`src/rtl/kbd_pkg.sv`:
```
// Shared definitions for the PS/2 keyboard-to-ASCII FIFO:
// acceptor FSM states, prefix bytes and modifier scan codes.
package kbd_pkg;

    typedef enum logic [1:0] {
        ST_IDLE   = 2'd0,
        ST_ACK    = 2'd1,
        ST_DECODE = 2'd2
    } kbd_state_t;

    localparam logic [7:0] SC_BREAK  = 8'hF0;
    localparam logic [7:0] SC_EXT    = 8'hE0;
    localparam logic [7:0] SC_LSHIFT = 8'h12;
    localparam logic [7:0] SC_RSHIFT = 8'h59;
    localparam logic [7:0] SC_CAPS   = 8'h58;
    localparam logic [7:0] SC_ENTER  = 8'h5A;
    localparam logic [7:0] SC_DELETE = 8'h71;

    function automatic logic is_lower(input logic [7:0] c);
        return (c >= 8'h61) && (c <= 8'h7A);
    endfunction

endpackage

```
`src/rtl/kbd_ascii_fifo_if.sv`:
```
// Bus bundle for kbd_ascii_fifo: PS/2 receiver handshake plus CPU read side.
interface kbd_ascii_fifo_if #(parameter int FIFO_DEPTH = 16);

    logic [7:0]                  ps2_data;
    logic                        ps2_ready;
    logic                        nextdata_n;
    logic                        rd;
    logic [7:0]                  rd_data;
    logic                        empty;
    logic                        full;
    logic [$clog2(FIFO_DEPTH):0] count;
    logic                        overflow;
    logic                        clr_ovf;

    modport slave (
        input  ps2_data, ps2_ready, rd, clr_ovf,
        output nextdata_n, rd_data, empty, full, count, overflow
    );

    modport master (
        output ps2_data, ps2_ready, rd, clr_ovf,
        input  nextdata_n, rd_data, empty, full, count, overflow
    );

endinterface

```
`src/rtl/kbd_scan2ascii.sv`:
```
// Combinational PS/2 set-2 (US layout) scan code to ASCII translator.
// Returns 8'h00 for any code that has no printable/control mapping.
module kbd_scan2ascii
    import kbd_pkg::*;
(
    input  logic [7:0] code,
    input  logic       shift,
    input  logic       caps,
    input  logic       ext,
    output logic [7:0] ascii
);

    logic [15:0] w_pair;
    logic [7:0]  w_lo;
    logic [7:0]  w_hi;
    logic        w_sel_hi;
    logic [7:0]  w_ext_ascii;

    // {unshifted, shifted}; keys without a shifted form repeat the same code
    always_comb begin
        w_pair = 16'h0000;
        case (code)
            8'h1C: w_pair = {8'h61, 8'h41};
            8'h32: w_pair = {8'h62, 8'h42};
            8'h21: w_pair = {8'h63, 8'h43};
            8'h23: w_pair = {8'h64, 8'h44};
            8'h24: w_pair = {8'h65, 8'h45};
            8'h2B: w_pair = {8'h66, 8'h46};
            8'h34: w_pair = {8'h67, 8'h47};
            8'h33: w_pair = {8'h68, 8'h48};
            8'h43: w_pair = {8'h69, 8'h49};
            8'h3B: w_pair = {8'h6A, 8'h4A};
            8'h42: w_pair = {8'h6B, 8'h4B};
            8'h4B: w_pair = {8'h6C, 8'h4C};
            8'h3A: w_pair = {8'h6D, 8'h4D};
            8'h31: w_pair = {8'h6E, 8'h4E};
            8'h44: w_pair = {8'h6F, 8'h4F};
            8'h4D: w_pair = {8'h70, 8'h50};
            8'h15: w_pair = {8'h71, 8'h51};
            8'h2D: w_pair = {8'h72, 8'h52};
            8'h1B: w_pair = {8'h73, 8'h53};
            8'h2C: w_pair = {8'h74, 8'h54};
            8'h3C: w_pair = {8'h75, 8'h55};
            8'h2A: w_pair = {8'h76, 8'h56};
            8'h1D: w_pair = {8'h77, 8'h57};
            8'h22: w_pair = {8'h78, 8'h58};
            8'h35: w_pair = {8'h79, 8'h59};
            8'h1A: w_pair = {8'h7A, 8'h5A};
            8'h45: w_pair = {8'h30, 8'h29};
            8'h16: w_pair = {8'h31, 8'h21};
            8'h1E: w_pair = {8'h32, 8'h40};
            8'h26: w_pair = {8'h33, 8'h23};
            8'h25: w_pair = {8'h34, 8'h24};
            8'h2E: w_pair = {8'h35, 8'h25};
            8'h36: w_pair = {8'h36, 8'h5E};
            8'h3D: w_pair = {8'h37, 8'h26};
            8'h3E: w_pair = {8'h38, 8'h2A};
            8'h46: w_pair = {8'h39, 8'h28};
            8'h0E: w_pair = {8'h60, 8'h7E};
            8'h4E: w_pair = {8'h2D, 8'h5F};
            8'h55: w_pair = {8'h3D, 8'h2B};
            8'h54: w_pair = {8'h5B, 8'h7B};
            8'h5B: w_pair = {8'h5D, 8'h7D};
            8'h5D: w_pair = {8'h5C, 8'h7C};
            8'h4C: w_pair = {8'h3B, 8'h3A};
            8'h52: w_pair = {8'h27, 8'h22};
            8'h41: w_pair = {8'h2C, 8'h3C};
            8'h49: w_pair = {8'h2E, 8'h3E};
            8'h4A: w_pair = {8'h2F, 8'h3F};
            8'h5A: w_pair = {8'h0A, 8'h0A};
            8'h66: w_pair = {8'h08, 8'h08};
            8'h29: w_pair = {8'h20, 8'h20};
            8'h0D: w_pair = {8'h09, 8'h09};
            8'h76: w_pair = {8'h1B, 8'h1B};
            default: w_pair = 16'h0000;
        endcase
    end

    always_comb begin
        w_ext_ascii = 8'h00;
        case (code)
            SC_ENTER:  w_ext_ascii = 8'h0A;
            SC_DELETE: w_ext_ascii = 8'h7F;
            default:   w_ext_ascii = 8'h00;
        endcase
    end

    assign w_lo     = w_pair[15:8];
    assign w_hi     = w_pair[7:0];
    // Caps lock only inverts the case of letters; symbols follow shift alone
    assign w_sel_hi = is_lower(w_lo) ? (shift ^ caps) : shift;
    assign ascii    = ext ? w_ext_ascii : (w_sel_hi ? w_hi : w_lo);

endmodule

```
`src/rtl/kbd_ascii_fifo.sv`:
```
// PS/2 byte acceptor, scan-code decoder with modifier tracking, and an
// ASCII character FIFO read by the CPU. FIFO_DEPTH must be a power of two.
module kbd_ascii_fifo
    import kbd_pkg::*;
#(
    parameter int FIFO_DEPTH = 16
) (
    input  logic               clk,
    input  logic               clrn,
    kbd_ascii_fifo_if.slave    bus
);

    localparam int             AW        = $clog2(FIFO_DEPTH);
    localparam logic [AW:0]    DEPTH_CNT = (AW + 1)'(FIFO_DEPTH);

    kbd_state_t    r_state;
    kbd_state_t    w_state_nxt;
    logic          w_accept;
    logic          w_decode;
    logic          w_nextdata_n;

    logic [7:0]    r_code;
    logic          r_brk;
    logic          r_ext;
    logic          r_shift_l;
    logic          r_shift_r;
    logic          r_caps;
    logic [7:0]    w_ascii;
    logic          w_push;

    logic [7:0]    r_mem [FIFO_DEPTH];
    logic [AW-1:0] r_wptr;
    logic [AW-1:0] r_rptr;
    logic [AW:0]   r_count;
    logic          r_ovf;
    logic          w_empty;
    logic          w_full;
    logic          w_wr;
    logic          w_rd;

    always_ff @(posedge clk or negedge clrn) begin
        if (!clrn) r_state <= ST_IDLE;
        else       r_state <= w_state_nxt;
    end

    always_comb begin
        w_state_nxt  = r_state;
        w_accept     = 1'b0;
        w_decode     = 1'b0;
        w_nextdata_n = 1'b1;
        case (r_state)
            ST_IDLE: begin
                if (bus.ps2_ready) begin
                    w_accept    = 1'b1;
                    w_state_nxt = ST_ACK;
                end
            end
            ST_ACK: begin
                w_nextdata_n = 1'b0;
                w_state_nxt  = ST_DECODE;
            end
            ST_DECODE: begin
                w_decode    = 1'b1;
                w_state_nxt = ST_IDLE;
            end
            default: w_state_nxt = ST_IDLE;
        endcase
    end

    always_ff @(posedge clk) begin
        if (w_accept) r_code <= bus.ps2_data;
    end

    kbd_scan2ascii u_scan2ascii (
        .code  (r_code),
        .shift (r_shift_l | r_shift_r),
        .caps  (r_caps),
        .ext   (r_ext),
        .ascii (w_ascii)
    );

    // Prefix bytes and modifiers all translate to 8'h00, so this covers them too
    assign w_push = w_decode && !r_brk && (w_ascii != 8'h00);

    // Modifiers are only recognised in their non-extended form
    always_ff @(posedge clk or negedge clrn) begin
        if (!clrn) begin
            r_brk     <= 1'b0;
            r_ext     <= 1'b0;
            r_shift_l <= 1'b0;
            r_shift_r <= 1'b0;
            r_caps    <= 1'b0;
        end else if (w_decode) begin
            if (r_code == SC_BREAK) begin
                r_brk <= 1'b1;
            end else if (r_code == SC_EXT) begin
                r_ext <= 1'b1;
            end else begin
                r_brk <= 1'b0;
                r_ext <= 1'b0;
                if (!r_ext) begin
                    if (r_code == SC_LSHIFT)           r_shift_l <= !r_brk;
                    if (r_code == SC_RSHIFT)           r_shift_r <= !r_brk;
                    if (r_code == SC_CAPS && !r_brk)   r_caps    <= !r_caps;
                end
            end
        end
    end

    assign w_empty = (r_count == '0);
    assign w_full  = (r_count == DEPTH_CNT);
    assign w_rd    = bus.rd && !w_empty;
    assign w_wr    = w_push && (!w_full || bus.rd);

    always_ff @(posedge clk) begin
        if (w_wr) r_mem[r_wptr] <= w_ascii;
    end

    always_ff @(posedge clk or negedge clrn) begin
        if (!clrn) begin
            r_wptr  <= '0;
            r_rptr  <= '0;
            r_count <= '0;
            r_ovf   <= 1'b0;
        end else begin
            if (w_wr) r_wptr <= r_wptr + 1'b1;
            if (w_rd) r_rptr <= r_rptr + 1'b1;
            case ({w_wr, w_rd})
                2'b10:   r_count <= r_count + 1'b1;
                2'b01:   r_count <= r_count - 1'b1;
                default: r_count <= r_count;
            endcase
            // A dropped character wins over a same-cycle clear
            if (w_push && w_full && !bus.rd) r_ovf <= 1'b1;
            else if (bus.clr_ovf)            r_ovf <= 1'b0;
        end
    end

    assign bus.nextdata_n = w_nextdata_n;
    assign bus.rd_data    = w_empty ? 8'h00 : r_mem[r_rptr];
    assign bus.empty      = w_empty;
    assign bus.full       = w_full;
    assign bus.count      = r_count;
    assign bus.overflow   = r_ovf;

endmodule

```
`src/flat_wrapper.sv`:
```
// flat-port wrapper written by rule: the top's interface ports become plain ports
module kbd_ascii_fifo_flat import kbd_pkg::*;
#(
    parameter int FIFO_DEPTH = 16
)
  (clk, clrn, bus_ps2_data, bus_ps2_ready, bus_rd, bus_clr_ovf, bus_nextdata_n, bus_rd_data, bus_empty, bus_full, bus_count, bus_overflow);
  kbd_ascii_fifo_if #(.FIFO_DEPTH(FIFO_DEPTH)) bus_i ();
  input  logic clk;
  input  logic clrn;
  input wire logic [$bits(bus_i.ps2_data)-1:0] bus_ps2_data;
  input wire logic [$bits(bus_i.ps2_ready)-1:0] bus_ps2_ready;
  input wire logic [$bits(bus_i.rd)-1:0] bus_rd;
  input wire logic [$bits(bus_i.clr_ovf)-1:0] bus_clr_ovf;
  output wire logic [$bits(bus_i.nextdata_n)-1:0] bus_nextdata_n;
  output wire logic [$bits(bus_i.rd_data)-1:0] bus_rd_data;
  output wire logic [$bits(bus_i.empty)-1:0] bus_empty;
  output wire logic [$bits(bus_i.full)-1:0] bus_full;
  output wire logic [$bits(bus_i.count)-1:0] bus_count;
  output wire logic [$bits(bus_i.overflow)-1:0] bus_overflow;
  assign bus_i.ps2_data = bus_ps2_data;
  assign bus_i.ps2_ready = bus_ps2_ready;
  assign bus_i.rd = bus_rd;
  assign bus_i.clr_ovf = bus_clr_ovf;
  assign bus_nextdata_n = bus_i.nextdata_n;
  assign bus_rd_data = bus_i.rd_data;
  assign bus_empty = bus_i.empty;
  assign bus_full = bus_i.full;
  assign bus_count = bus_i.count;
  assign bus_overflow = bus_i.overflow;
  kbd_ascii_fifo #(.FIFO_DEPTH(FIFO_DEPTH)) u_core (.clk(clk), .clrn(clrn), .bus(bus_i));
endmodule
```
`config.mk`:
```
export PLATFORM = asap7
export DESIGN_NAME = kbd_ascii_fifo_flat
export DESIGN_NICKNAME = d
export VERILOG_FILES = /design/src/rtl/kbd_pkg.sv /design/src/rtl/kbd_ascii_fifo_if.sv /design/src/rtl/kbd_scan2ascii.sv /design/src/rtl/kbd_ascii_fifo.sv /design/src/flat_wrapper.sv
export SDC_FILE = /design/constraint.sdc
export NUM_CORES = 1
export LEC_CHECK = 0
export ABC_AREA = 1
export BUFFER_PORTS_ARGS = -buffer_cell BUFx2_ASAP7_75t_R
export CORE_MARGIN = 1.5
export CORE_UTILIZATION = 60
export CORNER = BC
export DETAILED_ROUTE_END_ITERATION = 12
export GPL_TIMING_DRIVEN = 0
export PLACE_DENSITY = 0.87
export SETUP_SLACK_MARGIN = 2.0
export SYNTH_ARGS = -nofsm -noshare
export SYNTH_HDL_FRONTEND = slang
export SYNTH_SLANG_ARGS = --single-unit
```
`constraint.sdc`:
```
# times in ps, capacitances in fF
create_clock -name clk -period 400 [get_ports clk]
set_input_delay 20 -clock clk [delete_from_list [all_inputs] [get_ports clk]]
set_output_delay 20 -clock clk [all_outputs]
set_load 10 [all_outputs]
```
`asap7_excerpts/config.mk`:
```
# Excerpt of asap7/config.mk
# The design's config.mk overrides what is set with ?=.
export DONT_USE_CELLS          = *x1p*_ASAP7* *xp*_ASAP7*
export DONT_USE_CELLS          += SDF* ICG*
export IO_PLACER_H             ?= M4
export IO_PLACER_V             ?= M5
export PLACE_DENSITY ?= 0.60
export MIN_ROUTING_LAYER       ?= M2
export MIN_CLK_ROUTING_LAYER   ?= M4
export MAX_ROUTING_LAYER       ?= M7
```
`asap7_excerpts/tech.lef`:
```
# Excerpt of asap7/lef/asap7_tech_1x_201209.lef
LAYER M1
  TYPE ROUTING ;
  DIRECTION VERTICAL ;
  PITCH 0.036 ;
  WIDTH 0.018 ;
END M1
LAYER M2
  TYPE ROUTING ;
  DIRECTION HORIZONTAL ;
  WIDTH 0.018 ;
  PITCH 0.045 0.036 ;
END M2
LAYER M3
  TYPE ROUTING ;
  DIRECTION VERTICAL ;
  PITCH 0.036 ;
  WIDTH 0.018 ;
END M3
LAYER M4
  TYPE ROUTING ;
  DIRECTION HORIZONTAL ;
  PITCH 0.048 ;
  WIDTH 0.024 ;
END M4
LAYER M5
  TYPE ROUTING ;
  DIRECTION VERTICAL ;
  PITCH 0.048 ;
  WIDTH 0.024 ;
END M5
LAYER M6
  TYPE ROUTING ;
  DIRECTION HORIZONTAL ;
  PITCH 0.064 ;
  WIDTH 0.032 ;
END M6
LAYER M7
  TYPE ROUTING ;
  DIRECTION VERTICAL ;
  PITCH 0.064 ;
  WIDTH 0.032 ;
  TYPE ROUTING ;
  DIRECTION VERTICAL ;
END M7
# Excerpt of asap7/lef/asap7sc7p5t_28_R_1x_220121a.lef
SITE asap7sc7p5t
  CLASS CORE ;
  SIZE 0.054 BY 0.270 ;
END asap7sc7p5t
```
`asap7_excerpts/setRC.tcl`:
```
# Excerpt of asap7/setRC.tcl
# kohm/um and fF/um, for estimates until the routed wires are extracted.
set_layer_rc -layer M2 -resistance 4.62311E-02 -capacitance 1.84542E-01
set_layer_rc -layer M3 -resistance 3.63251E-02 -capacitance 1.53955E-01
set_layer_rc -layer M4 -resistance 2.03083E-02 -capacitance 1.89434E-01
set_layer_rc -layer M5 -resistance 1.93005E-02 -capacitance 1.71593E-01
set_layer_rc -layer M6 -resistance 1.18619E-02 -capacitance 1.76146E-01
set_layer_rc -layer M7 -resistance 1.25311E-02 -capacitance 1.47030E-01
set_wire_rc -signal -resistance 3.23151E-02 -capacitance 1.73323E-01
set_wire_rc -clock -resistance 5.13971E-02 -capacitance 1.44549E-01
```
`asap7_excerpts/cells.lib`:
```
/* Excerpt of the cell library that the flow read, with its values unchanged. It holds, for a
   selection of cell families, the type with the most total area after synthesis of the first run.
   Some cells of the worst setup path after layout of the first run are included. Some of that
   path's arcs have their delay table, with only the index points near the path's slews and loads.
   Of an arc's conditions, only those that set its delay on the path are kept. The other tables are
   samples, cut to their first index points. All files have the units and conditions of the first.
   Other cells, attributes and tables are omitted. */
/* asap7/lib/NLDM/asap7sc7p5t_AO_RVT_FF_nldm_211120.lib.gz */
library (asap7sc7p5t_AO_RVT_FF_nldm_211120) {
  delay_model : table_lookup;
  capacitive_load_unit (1,ff);
  leakage_power_unit : "1pW";
  time_unit : "1ps";
  voltage_unit : "1V";
  nom_temperature : 0;
  nom_voltage : 0.77;
  operating_conditions (PVT_0P77V_0C) {
    process : 1;
    temperature : 0;
    voltage : 0.77;
  }
  lu_table_template (delay_template_7x7_x1) {
    variable_1 : input_net_transition;
    variable_2 : total_output_net_capacitance;
  }
  cell (AO21x1_ASAP7_75t_R) {
    area : 0.08748;
    leakage_power () {
      value : 82.0151;
    }
    pin (Y) {
      direction : output;
      function : "(A1 * A2) + (B)";
    }
    pin (A1) {
      direction : input;
      capacitance : 0.620008;
      rise_capacitance : 0.620008;
      fall_capacitance : 0.611597;
    }
    pin (A2) {
      direction : input;
      capacitance : 0.634173;
      rise_capacitance : 0.634173;
      fall_capacitance : 0.634001;
    }
    pin (B) {
      direction : input;
      capacitance : 0.634463;
      rise_capacitance : 0.626818;
      fall_capacitance : 0.634463;
    }
  }
  cell (AOI21x1_ASAP7_75t_R) {
    area : 0.11664;
    pin (Y) {
      direction : output;
      function : "(!A1 * !B) + (!A2 * !B)";
      timing () {
        related_pin : "B";
        timing_sense : negative_unate;
        timing_type : combinational;
        when : "(A1 * !A2)";
        cell_fall (delay_template_7x7_x1) {
          index_1 ("10, 20, 40");
          index_2 ("2.88, 5.76, 11.52");
          values ( \
            "10.7903, 15.9704, 26.0171", \
            "13.6661, 19.081, 29.1646", \
            "17.6704, 24.6527, 35.6503" \
          );
        }
      }
    }
    pin (A1) {
      direction : input;
      capacitance : 1.23979;
      rise_capacitance : 1.22328;
      fall_capacitance : 1.23979;
    }
    pin (A2) {
      direction : input;
      capacitance : 1.08977;
      rise_capacitance : 1.08884;
      fall_capacitance : 1.08977;
    }
    pin (B) {
      direction : input;
      capacitance : 1.24162;
      rise_capacitance : 1.24162;
      fall_capacitance : 1.23913;
    }
  }
}
/* asap7/lib/NLDM/asap7sc7p5t_INVBUF_RVT_FF_nldm_220122.lib.gz */
library (asap7sc7p5t_INVBUF_RVT_FF_nldm_211120) {
  lu_table_template (delay_template_7x7_x1) {
    variable_1 : input_net_transition;
    variable_2 : total_output_net_capacitance;
  }
  cell (INVx6_ASAP7_75t_R) {
    area : 0.11664;
    pin (Y) {
      direction : output;
      function : "!A";
      timing () {
        related_pin : "A";
        timing_sense : negative_unate;
        timing_type : combinational;
        cell_rise (delay_template_7x7_x1) {
          index_1 ("10, 20");
          index_2 ("5.76, 11.52");
          values ( \
            "7.34842, 10.0956", \
            "9.58456, 13.2167" \
          );
        }
      }
    }
    pin (A) {
      direction : input;
      capacitance : 3.86653;
      rise_capacitance : 3.86653;
      fall_capacitance : 3.86425;
    }
  }
}
/* asap7/lib/NLDM/asap7sc7p5t_OA_RVT_FF_nldm_211120.lib.gz */
library (asap7sc7p5t_OA_RVT_FF_nldm_211120) {
  lu_table_template (delay_template_7x7_x1) {
    variable_1 : input_net_transition;
    variable_2 : total_output_net_capacitance;
  }
  cell (OAI21x1_ASAP7_75t_R) {
    area : 0.11664;
    pin (Y) {
      direction : output;
      function : "(!A1 * !A2) + (!B)";
      timing () {
        related_pin : "A1";
        timing_sense : negative_unate;
        timing_type : combinational;
        cell_fall (delay_template_7x7_x1) {
          index_1 ("20, 40, 80, 160");
          index_2 ("0.72, 1.44, 2.88");
          values ( \
            "7.56468, 9.48916, 12.9308", \
            "8.97011, 11.4134, 15.4485", \
            "10.5055, 13.7112, 18.9404", \
            "11.6569, 15.9235, 22.8045" \
          );
        }
      }
    }
    pin (A1) {
      direction : input;
      capacitance : 1.23921;
      rise_capacitance : 1.23921;
      fall_capacitance : 1.22492;
    }
    pin (A2) {
      direction : input;
      capacitance : 1.07892;
      rise_capacitance : 1.07761;
      fall_capacitance : 1.07892;
    }
    pin (B) {
      direction : input;
      capacitance : 1.37889;
      rise_capacitance : 1.37827;
      fall_capacitance : 1.37889;
    }
  }
}
/* asap7/lib/NLDM/asap7sc7p5t_SIMPLE_RVT_FF_nldm_211120.lib.gz */
library (asap7sc7p5t_SIMPLE_RVT_FF_nldm_250407) {
  lu_table_template (delay_template_7x7) {
    variable_1 : input_net_transition;
    variable_2 : total_output_net_capacitance;
  }
  cell (FAx1_ASAP7_75t_R) {
    area : 0.20412;
    pin (CON) {
      direction : output;
      function : "(!A * !B) + (!A * !CI) + (!B * !CI)";
      timing () {
        related_pin : "A";
        timing_sense : negative_unate;
        timing_type : combinational;
        when : "(B * !CI)";
        cell_rise (delay_template_7x7) {
          index_1 ("5, 10, 20");
          index_2 ("1.44, 2.88, 5.76, 11.52");
          values ( \
            "17.826, 25.3027, 40.1653, 69.8588", \
            "19.193, 26.6919, 41.5799, 71.2777", \
            "21.6702, 29.188, 44.1122, 73.8166" \
          );
        }
      }
    }
    pin (SN) {
      direction : output;
      function : "(A * B * !CI) + (A * !B * CI) + (!A * B * CI) + (!A * !B * !CI)";
    }
    pin (A) {
      direction : input;
      capacitance : 2.04328;
      rise_capacitance : 2.04328;
      fall_capacitance : 2.0414;
    }
    pin (B) {
      direction : input;
      capacitance : 2.24198;
      rise_capacitance : 2.23871;
      fall_capacitance : 2.24198;
    }
    pin (CI) {
      direction : input;
      capacitance : 1.65129;
      rise_capacitance : 1.64904;
      fall_capacitance : 1.65129;
    }
  }
  cell (NAND2x1_ASAP7_75t_R) {
    area : 0.08748;
    cell_leakage_power : 73.0228;
    leakage_power () {
      value : 73.0228;
    }
    pin (Y) {
      direction : output;
      function : "(!A) + (!B)";
      timing () {
        related_pin : "B";
        timing_sense : negative_unate;
        timing_type : combinational;
        cell_rise (delay_template_7x7) {
          index_1 ("5, 10, 20");
          index_2 ("0.72, 1.44, 2.88");
          values ( \
            "6.22961, 8.31209, 12.2772", \
            "7.80387, 9.91639, 13.8902", \
            "10.0462, 12.84, 17.2648" \
          );
        }
      }
    }
    pin (A) {
      direction : input;
      capacitance : 1.07898;
      rise_capacitance : 1.07898;
      fall_capacitance : 1.04531;
    }
    pin (B) {
      direction : input;
      capacitance : 1.08055;
      rise_capacitance : 1.07894;
      fall_capacitance : 1.08055;
    }
  }
  cell (NOR2x2_ASAP7_75t_R) {
    area : 0.1458;
    pin (Y) {
      direction : output;
      function : "(!A * !B)";
      timing () {
        related_pin : "B";
        timing_sense : negative_unate;
        timing_type : combinational;
        cell_fall (delay_template_7x7) {
          index_1 ("10, 20");
          index_2 ("2.88, 5.76");
          values ( \
            "9.18673, 12.7118", \
            "11.553, 15.7468" \
          );
        }
      }
    }
    pin (A) {
      direction : input;
      capacitance : 2.10831;
      rise_capacitance : 2.03878;
      fall_capacitance : 2.10831;
    }
    pin (B) {
      direction : input;
      capacitance : 2.22658;
      rise_capacitance : 2.22658;
      fall_capacitance : 2.22236;
    }
  }
}
/* asap7/lib/NLDM/asap7sc7p5t_SEQ_RVT_FF_nldm_220123.lib */
library (asap7sc7p5t_SEQ_RVT_FF_nldm_220123) {
  lu_table_template (delay_template_7x7) {
    variable_1 : input_net_transition;
    variable_2 : total_output_net_capacitance;
  }
  power_lut_template (passive_power_template_7x1) {
    variable_1 : input_transition_time;
  }
  cell (DFFHQNx1_ASAP7_75t_R) {
    area : 0.2916;
    leakage_power () {
      value : 150.698;
    }
    pin (QN) {
      direction : output;
      function : "IQN";
      timing () {
        related_pin : "CLK";
        timing_sense : non_unate;
        timing_type : rising_edge;
        cell_fall (delay_template_7x7) {
          index_1 ("10, 20");
          index_2 ("0.72, 1.44");
          values ( \
            "33.746, 37.3171", \
            "36.461, 40.0331" \
          );
        }
      }
    }
    pin (CLK) {
      direction : input;
      capacitance : 0.52201;
      rise_capacitance : 0.517449;
      fall_capacitance : 0.52201;
      internal_power () {
        when : "(!D * !QN)";
        fall_power (passive_power_template_7x1) {
          index_1 ("5, 10, 20");
          values ( \
            "0.729938, 0.724046, 0.718802" \
          );
        }
      }
    }
    pin (D) {
      direction : input;
      capacitance : 0.62135;
      rise_capacitance : 0.62135;
      fall_capacitance : 0.619256;
    }
    ff (IQN,IQNN) {
      clocked_on : "CLK";
      next_state : "!D";
    }
  }
}
```
# [Yosys cells after proc, flatten, opt, wreduce, memory -nomap -nowiden]
# Memory sizes are Yosys's and may differ from the RTL's. A register that Yosys moved wholly into a read port is not among the register bits.
# Index checks and enable logic that the tools add are counted.
[totals] register_bits=29 mem_bits_rw=128 romBits=1792 in_bits=13 out_inout_bits=17 word_cells=83 mem_count=2
[op_classes] addsub=4 magnitude_cmp=2 eq_ne=14 n_mux=21 bitwise=5 reduce_logical=24
[mem_list] memory="(name not given)" words=128 word_bits=14 rd=1 rd_clocked_by_memory_dff=1 wr=0 line="kbd_scan2ascii.sv:22" source="case (code)"
[mem_list] memory="u_core.r_mem" words=16 word_bits=8 rd=1 rd_clocked_by_memory_dff=0 wr=1 line="kbd_ascii_fifo.sv:31" source="logic [7:0] r_mem [FIFO_DEPTH];"
[ops] op="$eq A8 B7 Y1 const B" n=4
[ops] op="$mux W8" n=3
[ops] op="$eq A8 B8 Y1 const B" n=2
[ops] op="$mux W16" n=1
[ops] op="$reduce_and A5 Y1" n=3
[ops] op="$pmux W7 S2" n=1
[ops] op="$mux W1" n=12
[ops] op="$pmux W5 S2" n=1
[ops] op="$add A4 B1 Y4 const B" n=2
[ops] op="$eq A8 B5 Y1 const B" n=1
[ops] op="$ge A8 B7 Y1 const B" n=1
[ops] op="$le A8 B7 Y1 const B" n=1
[ops] op="$logic_and A1 B1 Y1" n=8
[ops] op="$reduce_bool A8 Y1" n=1
[ops] op="$mux W7" n=1
[ops] op="$add A5 B1 Y5 const B" n=1
[ops] op="$eq A5 B5 Y1 const B" n=1
[ops] op="$logic_not A1 Y1" n=5
[ops] op="$logic_not A5 Y1" n=1
[ops] op="$sub A5 B1 Y5 const B" n=1
[ops] op="$eq A2 B1 Y1 const B" n=2
[ops] op="$eq A2 B2 Y1 const B" n=2
[ops] op="$pmux W2 S2" n=1
[ops] op="$reduce_and A2 Y1" n=2
[ops] op="9 further kinds" n=12

# [Logic depth before layout (Yosys ltp)]
# Gate-level depths: netlist of the first run.
[logic_depth] ltp_word=11 mapped_depth=20 depth_no_buf=19

# [Cells and area by module]
# From an unflattened synthesis of the first run, not the netlist that was laid out.
[hier_totals] hier_cells=1436 hier_area_um2=164.287
[modules_own_cells] mod="kbd_ascii_fifo" n_inst=1 cells_each=1129 area_per_inst_um2=133.626 seq_area_each_um2=47.618
[modules_own_cells] mod="kbd_scan2ascii" n_inst=1 cells_each=307 area_per_inst_um2=30.662 seq_area_each_um2=0.000

# [Worst setup path after synthesis of the first run]
# Ideal clock, no wire load.
[synth_path] path_type="reg-to-reg" from="register u_core.r_code[7]" to="register u_core.r_count[4] (netlist: u_core.bus.count[4])" setup_ps=14.7 t_arrival_ps=340.0 t_required_ps=385.3 setup_slack_ps=45.4 path_stages_with_launch=21 path_buffers=1 synth_period_minus_slack_ps=354.6 path_cell_list="DFFHQNx1 > BUFx6f > INVx6 > NOR2x2 > NAND2x2 > INVx2 > OAI21x1 > OAI21x1 > AOI21x1 > NOR2x1 > OAI21x1 > NAND2x1 > OAI21x1 > NAND2x1 > INVx1 > FAx1 > NOR2x1 > OAI21x1 > AOI21x1 > NAND2x1 > XOR2x2"
[synth_between] elab_chain_len=11 elab_cells_between_ends=17 cone_classes="order compare (2); eq/ne (4); mux (6); reduce/logical (5)"
[synth_rtl] item="from (decl)" line="kbd_ascii_fifo.sv:22" source="logic [7:0] r_code;"
[synth_rtl] item="from (signal assigned)" line="kbd_ascii_fifo.sv:71" source="if (w_accept) r_code <= bus.ps2_data;"
[synth_rtl] item="$mux W16" line="kbd_scan2ascii.sv:22"
[synth_rtl] item="$ge A8 B7 Y1 / $le A8 B7 Y1 (equally long branches)" line="kbd_pkg.sv:20" source="return (c >= 8'h61) && (c <= 8'h7A);"
[synth_rtl] item="$logic_and A1 B1 Y1" line="kbd_pkg.sv:20"
[synth_rtl] item="$mux W1" line="kbd_scan2ascii.sv:91" source="assign w_sel_hi = is_lower(w_lo) ? (shift ^ caps) : shift;"
[synth_rtl] item="$mux W8" line="kbd_scan2ascii.sv:92" source="assign ascii = ext ? w_ext_ascii : (w_sel_hi ? w_hi : w_lo);"
[synth_rtl] item="$mux W8 *" line="kbd_scan2ascii.sv:92"
[synth_rtl] item="$reduce_bool A8 Y1 *" line="kbd_ascii_fifo.sv:83" source="assign w_push = w_decode && !r_brk && (w_ascii != 8'h00);"
[synth_rtl] item="$logic_and A1 B1 Y1 *" line="kbd_ascii_fifo.sv:83"
[synth_rtl] item="$logic_and A1 B1 Y1 *" line="kbd_ascii_fifo.sv:113" source="assign w_wr = w_push && (!w_full || bus.rd);"
[synth_rtl] item="$eq A2 B1 Y1 / $eq A2 B2 Y1 (equally long branches)" line="kbd_ascii_fifo.sv:128" source="case ({w_wr, w_rd})"
[synth_rtl] item="$pmux W5 S2 / $reduce_bool A2 Y1 (equally long branches)"
[synth_rtl] item="to (signal assigned)" line="kbd_ascii_fifo.sv:129" source="2'b10: r_count <= r_count + 1'b1;"
[synth_rtl] item="to (signal assigned)" line="kbd_ascii_fifo.sv:130" source="2'b01: r_count <= r_count - 1'b1;"
[synth_rtl] item="to (signal assigned)" line="kbd_ascii_fifo.sv:131" source="default: r_count <= r_count;"
[synth_rtl] item="to (decl)" line="kbd_ascii_fifo.sv:34" source="logic [AW:0] r_count;"
# Mark *: on every way between the ends. The rest lies on a longest branch, timed or not.
# A chain may end at the register's enable or synchronous reset.

# [Final worst setup path of the first run]
# Same ends and word-level chain as after synthesis.

# [The excerpt's cells in the synthesized netlist of the first run]
[synth_cell_usage] lib_cell="DFFHQNx1" n=134 total_area_um2=39.074
[synth_cell_usage] lib_cell="NAND2x1" n=294 total_area_um2=25.719
[synth_cell_usage] lib_cell="AO21x1" n=134 total_area_um2=11.722
[synth_cell_usage] lib_cell="OAI21x1" n=45 total_area_um2=5.249
[synth_cell_usage] lib_cell="AOI21x1" n=37 total_area_um2=4.316
[synth_cell_usage] lib_cell="NOR2x2" n=10 total_area_um2=1.458
[synth_cell_usage] lib_cell="FAx1" n=1 total_area_um2=0.204
[synth_cell_usage] lib_cell="INVx6" n=1 total_area_um2=0.117
[synth_cell_usage] lib_cell="types not in the excerpt (30)" n=598 total_area_um2=60.070
[synth_cell_usage] lib_cell="total" n=1254 total_area_um2=147.929

# [Cell delays on the worst setup path of the routed design of the first run]
# Loads are pin plus wire capacitance. Wire resistance can move a delay away from a plain table lookup.
[layout_path_start] path_type="reg-to-reg" launch_clk_at_ps=61.8
[layout_arcs] lib_cell="DFFHQNx1" pins="CLK->QN" edge_in_out="rise->fall" wire_delay_in_ps=0.0 input_slew_ps=13.1 load_fF=1.36 arc_delay_ps=37.7
[layout_arcs] lib_cell="BUFx6f" pins="A->Y" edge_in_out="fall->fall" wire_delay_in_ps=0.1 input_slew_ps=16.8 load_fF=13.24 arc_delay_ps=19.8
[layout_arcs] lib_cell="INVx6" pins="A->Y" edge_in_out="fall->rise" wire_delay_in_ps=2.1 input_slew_ps=17.1 load_fF=7.65 arc_delay_ps=9.9
[layout_arcs] lib_cell="NOR2x2" pins="B->Y" edge_in_out="rise->fall" wire_delay_in_ps=0.4 input_slew_ps=12.8 load_fF=5.36 arc_delay_ps=12.4
[layout_arcs] lib_cell="NAND2x2" pins="B->Y" edge_in_out="fall->rise" wire_delay_in_ps=1.4 input_slew_ps=21.5 load_fF=2.76 arc_delay_ps=12.9
[layout_arcs] lib_cell="AOI21x1" pins="B->Y" edge_in_out="rise->fall" wire_delay_in_ps=0.3 input_slew_ps=15.7 load_fF=8.51 arc_delay_ps=22.2
[layout_arcs] lib_cell="AOI21x1" pins="A2->Y" edge_in_out="fall->rise" wire_delay_in_ps=0.7 input_slew_ps=43.8 load_fF=8.50 arc_delay_ps=36.3
[layout_arcs] lib_cell="OAI21x1" pins="A1->Y" edge_in_out="rise->fall" wire_delay_in_ps=0.5 input_slew_ps=58.6 load_fF=1.41 arc_delay_ps=12.3
[layout_arcs] lib_cell="AOI21x1" pins="A2->Y" edge_in_out="fall->rise" wire_delay_in_ps=0.2 input_slew_ps=17.2 load_fF=3.00 arc_delay_ps=16.2
[layout_arcs] lib_cell="NOR2x1" pins="B->Y" edge_in_out="rise->fall" wire_delay_in_ps=0.7 input_slew_ps=28.0 load_fF=1.17 arc_delay_ps=11.5
[layout_arcs] lib_cell="NAND2x1" pins="B->Y" edge_in_out="fall->rise" wire_delay_in_ps=0.1 input_slew_ps=13.0 load_fF=1.26 arc_delay_ps=10.2
[layout_arcs] lib_cell="OAI21x1" pins="A2->Y" edge_in_out="rise->fall" wire_delay_in_ps=0.1 input_slew_ps=15.0 load_fF=6.52 arc_delay_ps=19.3
[layout_arcs] lib_cell="NAND2x1" pins="A->Y" edge_in_out="fall->rise" wire_delay_in_ps=1.4 input_slew_ps=37.6 load_fF=2.27 arc_delay_ps=21.9
[layout_arcs] lib_cell="INVx1" pins="A->Y" edge_in_out="rise->fall" wire_delay_in_ps=0.2 input_slew_ps=29.3 load_fF=2.10 arc_delay_ps=13.6
[layout_arcs] lib_cell="FAx1" pins="A->CON" edge_in_out="fall->rise" wire_delay_in_ps=0.2 input_slew_ps=17.6 load_fF=4.01 arc_delay_ps=34.3
[layout_arcs] lib_cell="NOR2x1" pins="B->Y" edge_in_out="rise->fall" wire_delay_in_ps=0.2 input_slew_ps=61.7 load_fF=1.50 arc_delay_ps=16.9
[layout_arcs] lib_cell="OAI21x1" pins="B->Y" edge_in_out="fall->rise" wire_delay_in_ps=0.1 input_slew_ps=20.3 load_fF=1.34 arc_delay_ps=9.1
[layout_arcs] lib_cell="AOI21x1" pins="A1->Y" edge_in_out="rise->fall" wire_delay_in_ps=0.1 input_slew_ps=18.8 load_fF=1.17 arc_delay_ps=10.6
[layout_arcs] lib_cell="NAND2x1" pins="B->Y" edge_in_out="fall->rise" wire_delay_in_ps=0.1 input_slew_ps=12.6 load_fF=0.98 arc_delay_ps=9.2
[layout_arcs] lib_cell="XOR2x2" pins="A->Y" edge_in_out="rise->rise" wire_delay_in_ps=0.1 input_slew_ps=13.0 load_fF=0.72 arc_delay_ps=24.4
[layout_path_end] t_arrival_ps=431.4 t_required_ps=448.4 setup_slack_ps=16.9

==> results of run 1 <==
==> layer usage <==
metal,track usage,wire [um],part of all wire
M7,0,0,0
M6,0,0,0
M5,0.0237,76,0.024
M4,0.0242,455,0.14
M3,0.221,1550,0.49
M2,0.271,1100,0.35
==> how the worst min path moves through the flow <==
stage	from	end	slack, ps	cells past startpoint
2_1_floorplan	clrn	u_core.bus.count[0]	3	0
3_3_place_gp	bus_clr_ovf	u_core.bus.overflow	27	2
3_5_place_dp	bus_clr_ovf	u_core.bus.overflow	28	2
4_1_cts	bus_ps2_ready	u_core.r_code[7]	4	5
5_1_grt	bus_ps2_ready	u_core.r_code[7]	6	5
6_report	bus_ps2_ready	u_core.r_code[7]	6	5
==> cell families (layout without fill, tap and decap cells) <==
family | Yosys count | after routing
buffers and inverters | 254 | 338
DFF | 155 | 155
AOI/OAI and AO/OA | 303 | 303
and+or+nand+nor | 528 | 528
xor gates and xnor gates | 11 | 11
adders and majority gates | 1 | 1
other | 2 | 22
==> registers in the layout (all words and copies together) (netlist names), named ones only <==
register and cells:
u_core.bus.count 5, u_core.r_code 8, u_core.r_wptr 4, u_core.r_rptr 4
u_core.r_ext 1, u_core.bus.overflow 1, u_core.r_state 2, u_core.r_mem 112
u_core.r_shift_r 1, u_core.r_brk 1, u_core.r_caps 1, u_core.r_shift_l 1
==> cells in the final DEF, fill, tap and decap left out, drive strengths merged, types with 23 or more instances in the layout <==
master and n:
NAND2 303, INV 195, BUF 137, AO21 135, DFFHQN 134, NOR2 73
NAND3 58, OAI21 45, AOI21 37, AO221 34, AND3 33, OA21 24
AND2 23
==> per-stage QoR <==
step	cells	setup WS, ps	cell area (um^2)
finish	1472	16.9	163
global route	1472	0.680	163
CTS	1467	13.4	162
detailed placement	1416	14.3	154
global placement	1416	17.1	154
floorplan	1274	45.4	149
==> timing repair <==
item | CTS | global route
hold endpoints to repair | 26 | 0
setup buffers | 0 | 5
resized for setup | 0 | 4
hold buffers | 20 | 0
setup endpoints to repair | 0 | 47
==> power groups by stage <==
stage                     sequential, W  clock [W]  combinational, W
after floorplan                 0.00110          0           0.00177
after global placement          0.00112          0           0.00202
after detailed placement        0.00112          0           0.00204
after CTS                       0.00110   0.000560           0.00205
after global routing            0.00111   0.000579           0.00216
final                           0.00110   0.000559           0.00208
==> synthesized netlist by cell type, types with 2 or more instances <==
cell type / number
AOI21x1: 37
INVx1: 185
NAND2x2: 9
INVx2: 2
AND5x1: 2
NAND3x1: 58
XOR2x2: 10
AND4x1: 10
AO221x1: 34
DFFHQNx1: 134
AO21x1: 134
NAND2x1: 294
OA211x2: 18
OA21x2: 24
AND3x1: 33
NOR2x1: 63
BUFx4f: 3
NOR2x2: 10
BUFx2: 48
AND2x2: 23
AOI221x1: 8
BUFx6f: 5
DFFASRHQNx1: 21
NOR3x1: 3
OAI21x1: 45
OR4x1: 20
BUFx3: 10
==> worst register-to-register path, stage delays in order, from the launching register on <==
cell	delay, ps
DFFHQNx1	38
BUFx6f	20
INVx6	12
NOR2x2	13
NAND2x2	14
AOI21x1	22
AOI21x1	37
OAI21x1	13
AOI21x1	16
NOR2x1	12
NAND2x1	10
OAI21x1	19
NAND2x1	23
INVx1	14
FAx1	35
NOR2x1	17
OAI21x1	9
AOI21x1	11
NAND2x1	9
XOR2x2	25
==> layout make-up <==
class                   instances  area, um^2  area share
inverters                     188        8.35      0.0513
clock inverters                13        2.70      0.0166
repair buffers                 53        4.05      0.0249
flip-flops and latches        155        47.0       0.289
multi-input cells             843        87.3       0.536
well taps                     114        3.32      0.0204
plain buffers                  66        5.45      0.0335
tie cells                      22       0.962     0.00591
clock buffers                  18        3.60      0.0221
==> results.yml, run 1 <==
synthesis:
  synth_simple_gate_area_frac: 0.353
  ys_warn_count: 1
  synth_top_area_cell: "DFFHQNx1"
  synth_xor_area_frac: 0.0119
  syn_area_um2: 148
  synth_cell_types: 38
  synth-compound-area-share: 0.222
  synth_comb_area_leader: "simple AND/OR/NAND/NOR gates"
  synth_cells: 1254
  synth-seq-cells: 155
  synth_top_area_frac: 0.264
  async_flop_share: 0.135
  synth_top_flop_cell: "DFFHQNx1"
  ys_top_cells_by_area: "DFFHQNx1, NAND2x1, AO21x1, NAND3x1, INVx1"
  synth_fa_ha_area_frac: 0.00138
  ys_seq_area_frac: 0.318
  synth_area_per_cell_um2: 0.118
placement:
  gp_congestion: 0.644
  portBuffers: 28
  dp_hpwl_mm: 2.38
power_and_ir_drop:
  seq_power_share: 0.294
  internal-power_w: 0.00201
  p_switching_w: 0.00174
  p_clk_frac: 0.149
  pwr-share-comb: 0.557
  totalPowerFinal_w: 0.00374
  switching_share: 0.464
  power_density_mw_per_mm2: 23000
  ir_worst_vdd_v: 0.0101
  p_leak_nw: 98.7
layout:
  num-nets-final: 1360
  area_growth_pct: 10.0
  n_antenna_cell: 0
  fin_util: 0.675
  drive_above_1_share: 0.187
  fillers: 1158
setup_path:
  path_depth: 19
  max_stage_delay_ps: 38
  reg2reg_depth: 19
  crit_top_cell: "AOI21x1"
  worstReg2RegStart: "u_core.r_code[7]"
  cp_max_fo: 8
  worstSetupPathType: "reg2reg"
  cp_top_family: "compound AO/OA/AOI/OAI gates"
  setup.worst_path.end_class: "flip-flop"
  cp_slowest_cell: "DFFHQNx1"
  rr_endpoint: "u_core.bus.count[4]"
  critical_path_arrival_ps: 431
  cp-startpoint: "u_core.r_code[7]"
  path_cells: "BUFx6f -> INVx6 -> NOR2x2 -> NAND2x2 -> AOI21x1 -> AOI21x1 -> OAI21x1 -> AOI21x1 -> NOR2x1 -> NAND2x1 -> OAI21x1 -> NAND2x1 -> INVx1 -> FAx1 -> NOR2x1 -> OAI21x1 -> AOI21x1 -> NAND2x1 -> XOR2x2"
  worst-endpoint-required_ps: 448
  cp_num_buf_inv: 3
  crit_path_start_kind: "flip-flop"
  r2r_slack_ps: 17
  endpoint: "u_core.bus.count[4]"
global_route:
  grt_pass1_wl_mm: 4.98
  grt_usage: 0.111
  overflow: 0
  grt_pass1_vias: 9851
  grt_max_degree: 22
route:
  vias: 11000
  drtIter0Drc: 294
  drc: 0
  viasPerCell: 7.49
  routedWlPerCell_um: 2.17
  drtAntennaViolNets: 0
  drt-total-wl_mm: 3.19
  dr.pass1.iters: 6
timing:
  fin_crit_ps: 383
  finalHoldViolCount: 0
  fmax_mhz: 2610
  rsz0062_at_grt: "no"
  hold_ws_ps: 5.97
  worst_pin_slew_ps: 80.3
  clock_skew_ps: 4.11
  relSlewSlack: 0.749
  final.setup.tns_ps: 0
  fin_crit_sh: 0.958
  drv_slew: 0
  setup_viol: 0
floorplanning:
  die_area_um2: 350
  core_area_um2: 241
  dieHeight_um: 18.7
  io_pins: 30
  rows: 57
  die_w_um: 18.7
  start_util: 0.614
run:
  maxCapViolCount: 0
hold_path:
  holdCritPathClass: "in2reg"
clocking:
  cts_root_buf: "BUFx4"
  clkTransAtPathRegs_ps: 13
  insertion_delay_ps: 64
  cts_buffer_depth: 2
  numCtsBuffers: 17
  h-tree-depth: 4
  clock_sinks: 155
  cts_tree: "built"
run_status:
  status: "complete, no violations"
No activity file was read; power rests on OpenSTA's default activity.
==> run 2: changes to the inputs <==
--- a/config.mk
+++ b/config.mk
@@ -12,7 +12,7 @@
 export CORNER = BC
 export DETAILED_ROUTE_END_ITERATION = 12
 export GPL_TIMING_DRIVEN = 0
-export PLACE_DENSITY = 0.87
+export PLACE_DENSITY = 0.76
 export SETUP_SLACK_MARGIN = 2.0
 export SYNTH_ARGS = -nofsm -noshare
 export SYNTH_HDL_FRONTEND = slang
==> run 2 against run 1 <==
Effect of this change: critical path depth stayed put; sequential power hardly changed; flip-flop and latch count stayed put; critical path type unchanged; critical endpoint unchanged; largest cell class unchanged; largest power group unchanged.
==> results.yml, run 2 (synthesis gave the netlist of run 1 again) <==
run_status:
  status: "complete, no violations"
timing:
  setup_viol: 0
  drv_slew: 0
  worst_pin_slew_ps: 75.6
  fmax_mhz: 2600
  rsz0062_at_grt: "yes"
  final.setup.tns_ps: 0
  fin_crit_ps: 385
  clock_skew_ps: 5.39
  fin_crit_sh: 0.961
  finalHoldViolCount: 0
  relSlewSlack: 0.764
layout:
  final_cell_mix: "NAND2x1, INVx1, AO21x1, DFFHQNx1, BUFx2"
  largest_reg_flops: 112
  fillers: 1304
  num-nets-final: 1357
  final_common_cell: "NAND2x1"
  top_register: "u_core.r_mem"
  area_growth_pct: 9.93
  drive_above_1_share: 0.184
  n_antenna_cell: 0
  fin_util: 0.675
  instances_no_fill: 1470
hold_path:
  hold_path_depth: 5
  holdCritPathClass: "in2reg"
placement:
  post-place-cells: 1416
  dp_hpwl_mm: 2.42
  gp_congestion: 0.623
  portBuffers: 28
power_and_ir_drop:
  p_clk_frac: 0.154
  ir_worst_vdd_v: 0.0122
  p_leak_nw: 98.4
  pwr-share-comb: 0.552
  internal-power_w: 0.00202
  p_switching_w: 0.00172
  totalPowerFinal_w: 0.00374
  seq_power_share: 0.294
  switching_share: 0.460
  power_density_mw_per_mm2: 23000
floorplanning:
  start_util: 0.614
  dieHeight_um: 18.7
  core_area_um2: 241
  io_pins: 30
  rows: 57
  die_w_um: 18.7
  die_area_um2: 350
global_route:
  grt_usage: 0.111
  grt_pass1_vias: 9731
  grt_pass1_wl_mm: 4.96
  overflow: 0
  grt_max_degree: 22
clocking:
  clkTransAtPathRegs_ps: 16
  cts_tree: "built"
  cts_buffer_depth: 2
  insertion_delay_ps: 64
  h-tree-depth: 4
  numCtsBuffers: 17
  cts_root_buf: "BUFx4"
  clock_sinks: 155
setup_path:
  reg2reg_depth: 19
  cp_max_fo: 8
  worst-endpoint-required_ps: 451
  worstSetupPathType: "reg2reg"
  setup.worst_path.end_class: "flip-flop"
  crit_path_start_kind: "flip-flop"
  critical_path_arrival_ps: 435
route:
  drt-total-wl_mm: 3.19
  viasPerCell: 7.29
  drtAntennaViolNets: 0
  drc: 0
  drtIter0Drc: 215
  vias: 10700
  routedWlPerCell_um: 2.17
  dr.pass1.iters: 4
run:
  maxCapViolCount: 0
==> run 2: changes by cell type in the layout (fill, tap and decap cells not counted), sizes merged <==
| cell | before | now |
|---|---|---|
| BUF | 137 | 136 |
| INV | 195 | 194 |
==> run 2: worst max-delay path, stage by stage, from the launching register on <==
cell and delay, ps:
DFFHQNx1 38, BUFx6f 20, INVx6 10, NOR2x2 13
NAND2x2 13, AOI21x1 19, NAND3x1 38, NAND2x1 13
AOI21x1 12, AOI21x1 14, NAND2x1 15, OAI21x1 19
NAND2x1 21, INVx1 13, FAx1 35, NOR2x1 17
OAI21x1 9, AOI21x1 11, NAND2x1 10, XOR2x2 24
==> run 2: layout make-up <==
type | count | area (um^2) | area share
tie cells | 22 | 0.962 | 0.00592
clock inverters | 12 | 2.71 | 0.0167
inverters | 188 | 8.34 | 0.0513
plain buffers | 66 | 5.45 | 0.0335
well taps | 114 | 3.32 | 0.0204
clock buffers | 20 | 3.91 | 0.0240
flip-flops and latches | 155 | 47.0 | 0.289
multi-input cells | 843 | 87.2 | 0.536
repair buffers | 50 | 3.73 | 0.0230
==> run 2: power by group through the flow <==
stage / combinational [W] / sequential, W / clock (W)
4_1_cts: 0.00205 / 0.00110 / 0.000581
3_3_place_gp: 0.00203 / 0.00112 / 0
5_1_grt: 0.00214 / 0.00111 / 0.000599
2_1_floorplan: 0.00177 / 0.00110 / 0
3_5_place_dp: 0.00204 / 0.00112 / 0
6_report: 0.00207 / 0.00110 / 0.000578
==> run 2: metrics by stage <==
step / hold slack (ps) / area, um^2 / worst slack (ps)
3_3_place_gp: 27.3 / 154 / 17.6
4_1_cts: 3.44 / 162 / 15.9
6_report: 5.02 / 163 / 15.4
5_1_grt: 2.31 / 163 / 0.355
2_1_floorplan: 3.10 / 149 / 45.4
3_5_place_dp: 27.4 / 154 / 16.2
==> run 2: timing repair <==
item | CTS | global route
endpoints found under the setup margin | 0 | 13
endpoints found under the hold margin | 26 | 0
setup buffers | 0 | 2
resized for setup | 0 | 2
hold buffers | 20 | 0
==> run 2: path summary, 6_finish.rpt <==
check	slack, ps	from	to
setup / recovery	15	u_core.r_code[7]	u_core.bus.count[4]
hold / removal	5	bus_ps2_ready	u_core.r_code[7]
setup reg to reg	15	u_core.r_code[7]	u_core.bus.count[4]
hold reg to reg	36	u_core.r_mem[7][6]	u_core.r_mem[7][6]
max in group asynchronous	365	clrn	u_core.r_brk
min in group asynchronous	11	clrn	u_core.bus.count[1]
==> run 2: metal layers <==
layer / GRT usage / vias up / wire (um)
M7: 0 / - / 0
M6: 0 / 0 / 0
M5: 0.0230 / 0 / 90
M4: 0.0211 / 64 / 237
M3: 0.253 / 565 / 1740
M2: 0.238 / 5851 / 1130
M1: - / 4243 / -
